--- src/rtl/logic_unit_arbiter_if.sv ---
// Requester/consumer bundle for the shared logic unit: per-requester request,
// operand and opcode slices, the one-hot grant, and the result handshake.
interface logic_unit_arbiter_if #(
  parameter int NREQ  = 4,
  parameter int WIDTH = 6,
  parameter int IDW   = 2
);
  logic [NREQ-1:0]       req;
  logic [NREQ*WIDTH-1:0] op_a;
  logic [NREQ*WIDTH-1:0] op_b;
  logic [NREQ*2-1:0]     opcode;
  logic [NREQ-1:0]       gnt;
  logic                  res_valid;
  logic                  res_ready;
  logic [WIDTH-1:0]      res_data;
  logic [IDW-1:0]        res_id;
  logic                  busy;

  modport master (
    output req, op_a, op_b, opcode, res_ready,
    input  gnt, res_valid, res_data, res_id, busy
  );

  modport slave (
    input  req, op_a, op_b, opcode, res_ready,
    output gnt, res_valid, res_data, res_id, busy
  );
endinterface

--- src/rtl/logic_unit_arbiter.sv ---
// One registered AND/OR/mux unit shared round-robin among NREQ requesters;
// operands are captured at grant, executed for LAT cycles, returned via valid/ready.
module logic_unit_arbiter #(
  parameter int NREQ  = 4,
  parameter int WIDTH = 6,
  parameter int LAT   = 1,
  parameter int IDW   = 2
) (
  input  logic                 clk,
  input  logic                 rst,
  logic_unit_arbiter_if.slave  bus
);
  localparam int CW = (LAT > 1) ? $clog2(LAT) : 1;

  typedef enum logic [1:0] {IDLE, EXEC, RESP} state_e;

  state_e           state_q, state_d;
  logic [IDW-1:0]   ptr_q, ptr_d;
  logic [IDW-1:0]   owner_q, owner_d;
  logic [WIDTH-1:0] a_q, a_d, b_q, b_d;
  logic [1:0]       opc_q, opc_d;
  logic [CW-1:0]    cnt_q, cnt_d;
  logic [NREQ-1:0]  gnt_q, gnt_d;
  logic             valid_q, valid_d;
  logic [WIDTH-1:0] data_q, data_d;
  logic [IDW-1:0]   id_q, id_d;

  logic [IDW-1:0]   win, win_lo, win_hi;
  logic             hi_found;
  logic [WIDTH-1:0] sel_a, sel_b;
  logic [1:0]       sel_op;

  function automatic logic [WIDTH-1:0] apply_op(input logic [1:0]       opc,
                                                input logic [WIDTH-1:0] a,
                                                input logic [WIDTH-1:0] b);
    logic [WIDTH-1:0] r;
    case (opc)
      2'b00:   r = a & b;
      2'b01:   r = a | b;
      default: r = opc[0] ? b : a;
    endcase
    return r;
  endfunction

  // Winner: lowest set req at or above ptr, else lowest set req overall (wrap).
  always_comb begin
    win_lo   = '0;
    win_hi   = '0;
    hi_found = 1'b0;
    for (int i = NREQ - 1; i >= 0; i--) begin
      if (bus.req[i]) begin
        win_lo = IDW'(i);
        if (i >= int'(ptr_q)) begin
          win_hi   = IDW'(i);
          hi_found = 1'b1;
        end
      end
    end
    win = hi_found ? win_hi : win_lo;

    sel_a  = '0;
    sel_b  = '0;
    sel_op = '0;
    for (int i = 0; i < NREQ; i++) begin
      if (win == IDW'(i)) begin
        sel_a  = bus.op_a[i*WIDTH +: WIDTH];
        sel_b  = bus.op_b[i*WIDTH +: WIDTH];
        sel_op = bus.opcode[2*i +: 2];
      end
    end
  end

  always_comb begin
    // NOTE: every next-state signal gets a default first, so no path can infer a latch.
    state_d = state_q;
    ptr_d   = ptr_q;
    owner_d = owner_q;
    a_d     = a_q;
    b_d     = b_q;
    opc_d   = opc_q;
    cnt_d   = cnt_q;
    gnt_d   = '0;
    valid_d = valid_q;
    data_d  = data_q;
    id_d    = id_q;

    case (state_q)
      IDLE: begin
        if (|bus.req) begin
          owner_d = win;
          a_d     = sel_a;
          b_d     = sel_b;
          opc_d   = sel_op;
          gnt_d   = NREQ'(1) << win;
          cnt_d   = CW'(LAT - 1);
          ptr_d   = (int'(win) == NREQ - 1) ? '0 : win + 1'b1;
          state_d = EXEC;
        end
      end
      EXEC: begin
        if (cnt_q != '0) begin
          cnt_d = cnt_q - 1'b1;
        end else begin
          data_d  = apply_op(opc_q, a_q, b_q);
          id_d    = owner_q;
          valid_d = 1'b1;
          state_d = RESP;
        end
      end
      RESP: begin
        if (bus.res_ready) begin
          valid_d = 1'b0;
          state_d = IDLE;
        end
      end
      default: state_d = IDLE;
    endcase
  end

  // NOTE: state registers use non-blocking assignment so all of them update together.
  always_ff @(posedge clk) begin
    if (rst) begin
      state_q <= IDLE;
      ptr_q   <= '0;
      owner_q <= '0;
      a_q     <= '0;
      b_q     <= '0;
      opc_q   <= '0;
      cnt_q   <= '0;
      gnt_q   <= '0;
      valid_q <= 1'b0;
      data_q  <= '0;
      id_q    <= '0;
    end else begin
      state_q <= state_d;
      ptr_q   <= ptr_d;
      owner_q <= owner_d;
      a_q     <= a_d;
      b_q     <= b_d;
      opc_q   <= opc_d;
      cnt_q   <= cnt_d;
      gnt_q   <= gnt_d;
      valid_q <= valid_d;
      data_q  <= data_d;
      id_q    <= id_d;
    end
  end

  assign bus.gnt       = gnt_q;
  assign bus.res_valid = valid_q;
  assign bus.res_data  = data_q;
  assign bus.res_id    = id_q;
  assign bus.busy      = (state_q != IDLE);
endmodule

--- src/flat_wrapper.sv ---
// flat-port wrapper written by rule: the top's interface ports become plain ports
module logic_unit_arbiter_flat 
#(
  parameter int NREQ  = 4,
  parameter int WIDTH = 6,
  parameter int LAT   = 1,
  parameter int IDW   = 2
)
  (clk, rst, bus_req, bus_op_a, bus_op_b, bus_opcode, bus_res_ready, bus_gnt, bus_res_valid, bus_res_data, bus_res_id, bus_busy);
  logic_unit_arbiter_if #(.NREQ(NREQ), .WIDTH(WIDTH), .IDW(IDW)) bus_i ();
  input  logic clk;
  input  logic rst;
  input wire logic [$bits(bus_i.req)-1:0] bus_req;
  input wire logic [$bits(bus_i.op_a)-1:0] bus_op_a;
  input wire logic [$bits(bus_i.op_b)-1:0] bus_op_b;
  input wire logic [$bits(bus_i.opcode)-1:0] bus_opcode;
  input wire logic [$bits(bus_i.res_ready)-1:0] bus_res_ready;
  output wire logic [$bits(bus_i.gnt)-1:0] bus_gnt;
  output wire logic [$bits(bus_i.res_valid)-1:0] bus_res_valid;
  output wire logic [$bits(bus_i.res_data)-1:0] bus_res_data;
  output wire logic [$bits(bus_i.res_id)-1:0] bus_res_id;
  output wire logic [$bits(bus_i.busy)-1:0] bus_busy;
  assign bus_i.req = bus_req;
  assign bus_i.op_a = bus_op_a;
  assign bus_i.op_b = bus_op_b;
  assign bus_i.opcode = bus_opcode;
  assign bus_i.res_ready = bus_res_ready;
  assign bus_gnt = bus_i.gnt;
  assign bus_res_valid = bus_i.res_valid;
  assign bus_res_data = bus_i.res_data;
  assign bus_res_id = bus_i.res_id;
  assign bus_busy = bus_i.busy;
  logic_unit_arbiter #(.NREQ(NREQ), .WIDTH(WIDTH), .LAT(LAT), .IDW(IDW)) u_core (.clk(clk), .rst(rst), .bus(bus_i));
endmodule
--- config.mk ---
export PLATFORM = asap7
export DESIGN_NAME = logic_unit_arbiter_flat
export DESIGN_NICKNAME = d
export VERILOG_FILES = /design/src/rtl/logic_unit_arbiter_if.sv /design/src/rtl/logic_unit_arbiter.sv /design/src/flat_wrapper.sv
export SDC_FILE = /design/constraint.sdc
export NUM_CORES = 1
export LEC_CHECK = 0
export BUFFER_PORTS_ARGS = -buffer_cell BUFx2_ASAP7_75t_R
export CORE_ASPECT_RATIO = 0.8
export CORE_MARGIN = 2
export CORE_UTILIZATION = 35
export CORNER = BC
export CTS_CLUSTER_SIZE = 24
export DETAILED_ROUTE_END_ITERATION = 10
export GPL_ROUTABILITY_DRIVEN = 1
export SLEW_MARGIN = 0
export SYNTH_ARGS = -nofsm -noshare
export SYNTH_HDL_FRONTEND = slang
export SYNTH_SLANG_ARGS = --single-unit
--- constraint.sdc ---
# times in ps, capacitances in fF
create_clock -name clk -period 270 [get_ports clk]
set_clock_uncertainty 10 [all_clocks]
set_input_delay 13.5 -clock clk [delete_from_list [all_inputs] [get_ports clk]]
set_output_delay 13.5 -clock clk [all_outputs]
set_load 2 [all_outputs]
Word-level counts from Yosys, hierarchy flattened
Index checks and enable logic that the tools add are counted.
Storage, ports and cells
  register bits after elaboration: 34
  input port bits: 63
  output and inout bits: 14
  word-level logic and storage cells: 88
Cells by class
  add/sub/neg operators: 2
  order comparisons: 3
  equal/unequal tests: 10
  shifts and indexed selects: 1
  muxes and demuxes: 43
  bitwise gates (word level): 5
  reductions and logical operators: 13
Operators with widths (count)
  2-to-1 mux 6 bit: 9
  2-to-1 mux 2 bit: 19
  case mux 6 bit (2 select lines): 1
  2-to-1 mux 1 bit: 11
  equality test 2 x 1 -> 1 bit, second input constant: 4
  bitwise AND 6 bit: 1
  equality test 2 bit, second input constant: 3
  logical NOT 2 bit: 3
  OR 6 bit: 1
  case mux 2 bit (3 select lines): 1
  AND reduction 2 bit: 3
  AND reduction 3 bit: 2
  nonzero test 2 bit: 3
  greater-or-equal comparator 1 x 2 -> 1 bit, first input constant: 2
  inequality test 2 bit, second input constant: 2
  case mux 1 bit (2 select lines): 2
  OR reduction 4 bit: 1
  left shift 1 x 2 -> 4 bit, first input constant: 1
  NOT 1 bit: 3
  OR reduction 3 bit: 1
  adder 2 x 1 -> 2 bit, second input constant: 1
  greater-or-equal comparator 2 bit, first input constant: 1
  inequality test 2 x 1 -> 1 bit, second input constant: 1
  subtractor 1 bit, second input constant: 1

Longest topological paths before layout
Gate-level depths: netlist of run 1.
  word-level depth: 13
  depth in mapped cells: 8
  mapped depth without buffers: 5

Worst setup path after synthesis of run 1
No wires, ideal clock.
  kind: register -> register
  start: register u_core.ptr_q[1]
  end: register u_core.b_q[4]
  setup time: 9.1 ps
  arrival: 187.5 ps
  required time: 250.9 ps
  setup slack: 63.4 ps
  stages on the path, launching flop included: 8
  buffers on the path: 2
  clock period less this slack: 206.6 ps
  path through: DFFHQNx1 OAI21x1 AO221x1 BUFx2 BUFx2 OA211x2 AO21x1 AO221x2
On the way
  longest elaborated chain between the ends: 13
  elaborated cells on any way between the ends: 24
  those cells by class: order compare (3); eq/ne (3); mux (17); reduce/logical (1)
RTL lines
  start: declaration: RTL line logic_unit_arbiter.sv:18  | logic [IDW-1:0] ptr_q, ptr_d;
  start signal: assignment: RTL line logic_unit_arbiter.sv:136  | ptr_q <= ptr_d;
  greater-or-equal comparator 2 bit: RTL line logic_unit_arbiter.sv:53  | if (i >= int'(ptr_q)) begin
  2-to-1 mux 2 bit or 2-to-1 mux 1 bit (tied branches): RTL line logic_unit_arbiter.sv:53
  2-to-1 mux 2 bit or 2-to-1 mux 1 bit (tied branches): RTL line logic_unit_arbiter.sv:51  | if (bus.req[i]) begin
  2-to-1 mux 2 bit or 2-to-1 mux 1 bit (tied branches): RTL line logic_unit_arbiter.sv:53
  2-to-1 mux 2 bit or 2-to-1 mux 1 bit (tied branches): RTL line logic_unit_arbiter.sv:51
  2-to-1 mux 2 bit or 2-to-1 mux 1 bit (tied branches): RTL line logic_unit_arbiter.sv:53
  2-to-1 mux 2 bit or 2-to-1 mux 1 bit (tied branches): RTL line logic_unit_arbiter.sv:51
  2-to-1 mux 2 bit (*): RTL line logic_unit_arbiter.sv:59  | win = hi_found ? win_hi : win_lo;
  logical NOT 2 bit: RTL line logic_unit_arbiter.sv:65  | if (win == IDW'(i)) begin
  2-to-1 mux 6 bit (3 in series): RTL line logic_unit_arbiter.sv:65
  2-to-1 mux 6 bit (*): RTL line logic_unit_arbiter.sv:65
  end signal: assignment: RTL line logic_unit_arbiter.sv:127  | b_q <= '0;
  end signal: assignment: RTL line logic_unit_arbiter.sv:139  | b_q <= b_d;
  end: declaration: RTL line logic_unit_arbiter.sv:20  | logic [WIDTH-1:0] a_q, a_d, b_q, b_d;
Mark *: on every way between the ends. The rest lies on a longest branch, timed or not.
A chain may end at the register's enable or synchronous reset.

Worst setup path after layout of run 1
  start: register u_core.ptr_q[1]
  end: register u_core.a_q[2]
On the way
  longest elaborated chain between the ends: 13
  elaborated cells on any way between the ends: 24
  those cells by class: order compare (3); eq/ne (3); mux (17); reduce/logical (1)
RTL lines
  greater-or-equal comparator 2 bit: RTL line logic_unit_arbiter.sv:53
  2-to-1 mux 2 bit or 2-to-1 mux 1 bit (tied branches): RTL line logic_unit_arbiter.sv:53
  2-to-1 mux 2 bit or 2-to-1 mux 1 bit (tied branches): RTL line logic_unit_arbiter.sv:51
  2-to-1 mux 2 bit or 2-to-1 mux 1 bit (tied branches): RTL line logic_unit_arbiter.sv:53
  2-to-1 mux 2 bit or 2-to-1 mux 1 bit (tied branches): RTL line logic_unit_arbiter.sv:51
  2-to-1 mux 2 bit or 2-to-1 mux 1 bit (tied branches): RTL line logic_unit_arbiter.sv:53
  2-to-1 mux 2 bit or 2-to-1 mux 1 bit (tied branches): RTL line logic_unit_arbiter.sv:51
  2-to-1 mux 2 bit (*): RTL line logic_unit_arbiter.sv:59
  logical NOT 2 bit: RTL line logic_unit_arbiter.sv:65
  2-to-1 mux 6 bit (3 in series): RTL line logic_unit_arbiter.sv:65
  2-to-1 mux 6 bit (*): RTL line logic_unit_arbiter.sv:65
  end signal: assignment: RTL line logic_unit_arbiter.sv:126  | a_q <= '0;
  end signal: assignment: RTL line logic_unit_arbiter.sv:138  | a_q <= a_d;
  end: declaration: RTL line logic_unit_arbiter.sv:20
Marked as above.

==> flow_metrics.tcl, run 1 <==
set metrics [dict create \
    outcome "complete, no violations" \
    yosys.cell_count.top_type "AO21x1" \
    final_core_util_pct 48.4 \
    min_period_ps 224 \
    synthTopCellsByCount "51 x AO21x1, 34 x OA211x2, 33 x DFFHQNx1, 24 x INVx1, 17 x BUFx2" \
    cts-root-buf "BUFx2" \
    layout.cells.non_filler 392 \
    slowest_delay_ps 54 \
    netlist_area_um2 28.8 \
    start_util_pct 36.6 \
    place.gp.congestion 0.541 \
    rsz0062_at_grt "false" \
    synthTopCellsByArea "DFFHQNx1 33%, AO21x1 16%, OA211x2 14%" \
    hold_path_class "primary input to flip-flop" \
    pre_cts_slack_ps 56.4 \
    critPathSlowestCell "DFFHQNx1" \
    finalHoldViolations 0 \
    grt_usage_pct 5.39 \
    clk_latency_ps 38 \
    fp-row-count 29 \
    worst_pin_slew_ps 60.7 \
    nFillCells 460 \
    cts_buffers 5 \
    yosys_register_bits 33 \
    coreArea_um2 78.6 \
    grt_max_degree 30 \
    setup_viol 0 \
    grt_pass1_vias 2388 \
    wire_per_inst_um 1.93 \
    hpwl_um 594 \
    cts_tree "done" \
    setup_tns_ps 0 \
    synth_adder_area_share_pct 0 \
    synth-main-ff-cell "DFFHQNx1" \
    via_per_inst 6.47 \
    post_cts_resized 0 \
    critPathLaunchType "flip-flop" \
    ir_drop_mv 3.95 \
    async_flop_share_pct 0 \
    ys_warn_count 1 \
    synth_comb_area_leader "compound AO/OA/AOI/OAI gates" \
    drv_cap 0 \
    grt_first_pass_wirelength_um 1200 \
    worstPathRequired_ps 291 \
    clockBufferDepth 2 \
    drv_slew 0 \
    grt.overflow.total 0 \
    cts_num_sinks 33 \
    worst_slack_ps 46.0 \
    placed_cells 351 \
    path_clk_slew_ps 23 \
    slew_headroom_pct 81.0 \
    worstPathMaxFanout 29 \
    vias 2537 \
    area_delta_synth_final_pct 32.2 \
    port-buffer-count 76 \
    worstSetupEndpointType "flip-flop" \
    synth_top_cell_by_area "DFFHQNx1" \
    synth_fp_nets 296 \
    die_h_um 12.1 \
    synth_xor_area_share_pct 0.558 \
    route.detailed.drc 0 \
    synth_compound_area_share_pct 45.8 \
    synth_cells 233 \
    num-nets-final 396 \
    finalCritPeriodShare_pct 83.0 \
    htree_num_levels 2 \
    power.leakage_nw 21.0 \
    drt_pre_antenna_iters 4 \
    antenna_left 0 \
    synth.avg_cell_area_um2 0.123 \
    drive_gt1_share_pct 55.7 \
    chipWidth_um 14.1 \
    powerDensity_mw_per_mm2 17700 \
    power.total_mw 0.672 \
    diodes 0 \
    die_area_um2 171 \
    synth_cell_types 24 \
    cts_setup_buffers 0 \
    crit_chain "OAI21x1 > AO221x1 > BUFx3 > OAI21x1 > BUFx3 > AO21x1 > AO221x2 > BUFx2" \
    ios 77 \
    wirelength_um 758 \
    synth-seq-area-share_pct 33.5 \
    yosysTopAreaCellShare_pct 33.5 \
    drt_iter0_drc 93 \
    worstPathArrival_ps 245 \
    synthSimpleGateAreaFrac_pct 10.6 \
    worstSetupPathType "flip-flop to flip-flop" \
    timing.fmax_ghz 4.46 \
]
==> where the power goes <==
group | internal (mW) | total (mW) | switching [mW]
sequential | 0.231 | 0.262 | 0.0301
clock | 0.0794 | 0.144 | 0.0645
combinational | 0.152 | 0.266 | 0.115
total | 0.463 | 0.672 | 0.209
==> metal layers <==
layer	vias up	wire, um	track usage, %
M2	1310	321	12.4
M1	1046	-	-
M6	0	0	0
M5	2	39	2.05
M3	146	274	7.85
M4	33	123	4.78
M7	-	0	0
==> cell type report <==
class	count	area, um2	area share [%]
Tap cell	58	1.69	4.45
Sequential cell	33	9.62	25.3
Timing Repair Buffer	114	8.38	22.0
Inverter	24	1.05	2.76
Clock buffer	8	0.904	2.38
Multi-Input combinational cell	155	16.4	43.1
==> final timing paths <==
kind | depth (start not counted) | end | from | slack [ps]
setup / recovery | 8 | u_core.a_q[2]$_SDFFE_PP0P_ | u_core.ptr_q[1]$_SDFFE_PP0P_ | 46
hold / removal | 4 | u_core.bus.res_data[5]$_SDFFE_PP0P_ | rst | 4
setup reg to reg | 8 | u_core.a_q[2]$_SDFFE_PP0P_ | u_core.ptr_q[1]$_SDFFE_PP0P_ | 46
hold reg to reg | 2 | u_core.bus.res_data[0]$_SDFFE_PP0P_ | u_core.bus.res_data[0]$_SDFFE_PP0P_ | 36
==> per-stage QoR <==
step                hold WS, ps  cell area, um2
finish                     3.79            38.0
detailed placement         24.7            34.7
global placement           24.6            34.7
global route               3.60            38.0
floorplan                  11.3            28.8
CTS                        2.76            38.0
==> state kept, by name, summed over array words and instances (netlist names) <==
register,count
u_core.a_q,6
u_core.b_q,6
u_core.bus.res_data,6
u_core.bus.gnt,4
u_core.bus.res_id,2
u_core.opc_q,2
u_core.owner_q,2
u_core.ptr_q,2
u_core.state_q,2
u_core.bus.res_valid,1
==> critical path: cells and delay by family (launching register included) <==
family	cells	cell delay, ps
buffers and inverters	3	61
flip-flops	1	54
AO/OA/AOI/OAI	5	87
==> cell families (layout without fill, tap and decap cells) <==
kind of cell              after synthesis  count (layout)
AOI/OAI and AO/OA                     120             120
xor gates and xnor gates                1               1
buffers and inverters                  45             146
DFF                                    33              33
and+or+nand+nor                        34              34
==> cell usage in the layout (no fill, tap or decap), types with 3 or more instances in the layout <==
cell type  count
AOI21x1        8
AO221x2       14
OA211x2       34
AO21x1        51
BUFx3          5
OA21x2         6
NOR2x1        16
AND2x2         5
NAND2x1        6
INVx1         24
BUFx2        115
DFFHQNx1      33
OAI21x1        3
==> timing repair <==
item | CTS | global route
endpoints found under the setup margin | 0 | 0
hold buffers | 33 | 0
endpoints found under the hold margin | 24 | 0
Power figures use the tool's default switching activity.
==> inputs of run 2 (changes only) <==
==> constraint.sdc (replaced) <==
# times in ps, capacitances in fF
create_clock -name clk -period 220 [get_ports clk]
set_clock_uncertainty 10 [all_clocks]
set_input_delay 11 -clock clk [delete_from_list [all_inputs] [get_ports clk]]
set_output_delay 11 -clock clk [all_outputs]
set_load 2 [all_outputs]
==> run 2 against run 1 <==
  * Routed wire length up 3.4%
  * Worst hold slack worse by 2.2 ps
  * Non-clock buffer count up 4
  * Sequential power up 21%
  * Maximum frequency rose by 3.0%
  * Critical path depth fell by 1
  * Global-route usage about the same
  * First-iteration DRC count up 26%
  * Critical path type unchanged
==> flow_metrics.tcl, run 2 (same netlist as run 1, synthesis figures left out) <==
set metrics [dict create \
    min_from "rst" \
    setup_viol 0 \
    place.gp.congestion 0.530 \
    die_h_um 12.1 \
    power.total_mw 0.784 \
    port-buffer-count 76 \
    die_area_um2 171 \
    cts_buffers 5 \
    cp.buffers_inverters 2 \
    finalHoldViolations 0 \
    final_core_util_pct 48.6 \
    start_util_pct 36.6 \
    nFillCells 459 \
    worst_slack_ps 2.46 \
    worstPathMaxFanout 28 \
    critPathLaunchType "flip-flop" \
    grt_pass1_vias 2347 \
    wire_per_inst_um 1.98 \
    ios 77 \
    r2r_start "u_core.ptr_q[1]$_SDFFE_PP0P_" \
    powerDensity_mw_per_mm2 20500 \
    grt_first_pass_wirelength_um 1180 \
    grt_max_degree 29 \
    crit_chain "OAI21x1 > AO221x1 > BUFx3 > OA211x2 > AO21x1 > AO221x2 > BUFx2" \
    cts_num_sinks 33 \
    min_period_ps 218 \
    drt_pre_antenna_iters 4 \
    hpwl_um 603 \
    drv_cap 0 \
    grt_usage_pct 5.36 \
    cts-root-buf "BUFx2" \
    min_to "u_core.state_q[1]$_SDFFE_PP0P_" \
    clockBufferDepth 2 \
    path_delay_family "compound AO/OA/AOI/OAI gates" \
    worst_pin_slew_ps 60.0 \
    vias 2596 \
    cts_tree "done" \
    drv_slew 0 \
    hold_path_class "primary input to flip-flop" \
    pre_cts_slack_ps 9.46 \
    timing.fmax_ghz 4.60 \
    worstSetupPathType "flip-flop to flip-flop" \
    ir_drop_mv 4.52 \
    fp-row-count 29 \
    placed_cells 353 \
    chipWidth_um 14.1 \
    power.leakage_nw 21.2 \
    via_per_inst 6.56 \
    drt_iter0_drc 117 \
    critPathSlowestCell "DFFHQNx2" \
    slowest_delay_ps 51 \
    layout.cells.non_filler 396 \
    whs_path_depth 4 \
    drive_gt1_share_pct 56.5 \
    worstSetupEndpointType "flip-flop" \
    path_clk_slew_ps 25 \
    outcome "complete, no violations" \
    clk_latency_ps 38 \
    finalCritPeriodShare_pct 98.9 \
    worstPathRequired_ps 248 \
    htree_num_levels 2 \
    layout_commonest_cell "BUFx2" \
    cp.depth 7 \
    timing.rr.end "u_core.b_q[1]$_SDFFE_PP0P_" \
    area_delta_synth_final_pct 32.9 \
    antenna_left 0 \
    final_cell_mix "116 x BUFx2, 51 x AO21x1, 34 x OA211x2" \
    rr_worst_depth 7 \
    slew_headroom_pct 81.2 \
    worstPathArrival_ps 245 \
    grt.overflow.total 0 \
    num-nets-final 400 \
    diodes 0 \
    coreArea_um2 78.6 \
    route.detailed.drc 0 \
    wirelength_um 784 \
    reg2reg_setup_slack_ps 2 \
]
==> run 2: worst max path at each step <==
stage	start	to	slack (ps)
CTS	u_core.ptr_q[1]$_SDFFE_PP0P_	u_core.a_q[2]$_SDFFE_PP0P_	3
detailed placement	u_core.ptr_q[1]$_SDFFE_PP0P_	u_core.a_q[4]$_SDFFE_PP0P_	9
finish	u_core.ptr_q[1]$_SDFFE_PP0P_	u_core.b_q[1]$_SDFFE_PP0P_	2
floorplan	u_core.ptr_q[1]$_SDFFE_PP0P_	u_core.b_q[4]$_SDFFE_PP0P_	13
global placement	u_core.ptr_q[1]$_SDFFE_PP0P_	u_core.a_q[4]$_SDFFE_PP0P_	12
global route	u_core.ptr_q[1]$_SDFFE_PP0P_	u_core.b_q[2]$_SDFFE_PP0P_	-0.6
==> run 2: cell type report <==
| class | count | area (um2) | share of cell area [%] |
|---|---|---|---|
| Inverter | 24 | 1.05 | 2.75 |
| Clock buffer | 7 | 0.554 | 1.45 |
| Multi-Input combinational cell | 155 | 16.4 | 42.9 |
| Sequential cell | 33 | 9.64 | 25.2 |
| Clock inverter | 1 | 0.0729 | 0.191 |
| Tap cell | 58 | 1.69 | 4.42 |
| Timing Repair Buffer | 118 | 8.84 | 23.1 |
==> run 2: per-layer routing <==
layer | wire length (um) | GRT usage, % | vias up
M5 | 46 | 2.24 | 0
M6 | 0 | 0 | 0
M7 | 0 | 0 | -
M4 | 120 | 4.01 | 35
M2 | 338 | 12.5 | 1334
M1 | - | - | 1054
M3 | 278 | 8.03 | 173
==> run 2: power by group <==
part | switching, mW | total, mW | leakage (nW) | internal, mW
Combinational | 0.144 | 0.333 | 15.4 | 0.189
Clock | 0.0823 | 0.132 | 0.397 | 0.0498
Sequential | 0.0339 | 0.318 | 5.39 | 0.285
Total | 0.261 | 0.784 | 21.2 | 0.523
==> run 2: through the flow <==
| step | hold WS [ps] | instance area (um2) | TNS, ps |
|---|---|---|---|
| after detailed placement | 22.2 | 35.0 | 0 |
| after global placement | 22.3 | 35.0 | 0 |
| after global routing | 0.847 | 38.2 | -1.11 |
| final | 1.61 | 38.2 | 0 |
| after CTS | 0.574 | 38.1 | 0 |
| after floorplan | 8.83 | 28.8 | 0 |
==> run 2: timing repair <==
item | CTS | global route
resized for setup | 0 | 1
setup buffers | 0 | 1
hold endpoints to repair | 25 | 0
hold buffers | 34 | 0
setup endpoints to repair | 0 | 6
==> run 2: worst min-delay path, stage by stage <==
cell	delay (ps)
BUFx2	10
BUFx2	21
AOI21x1	8
BUFx2	13
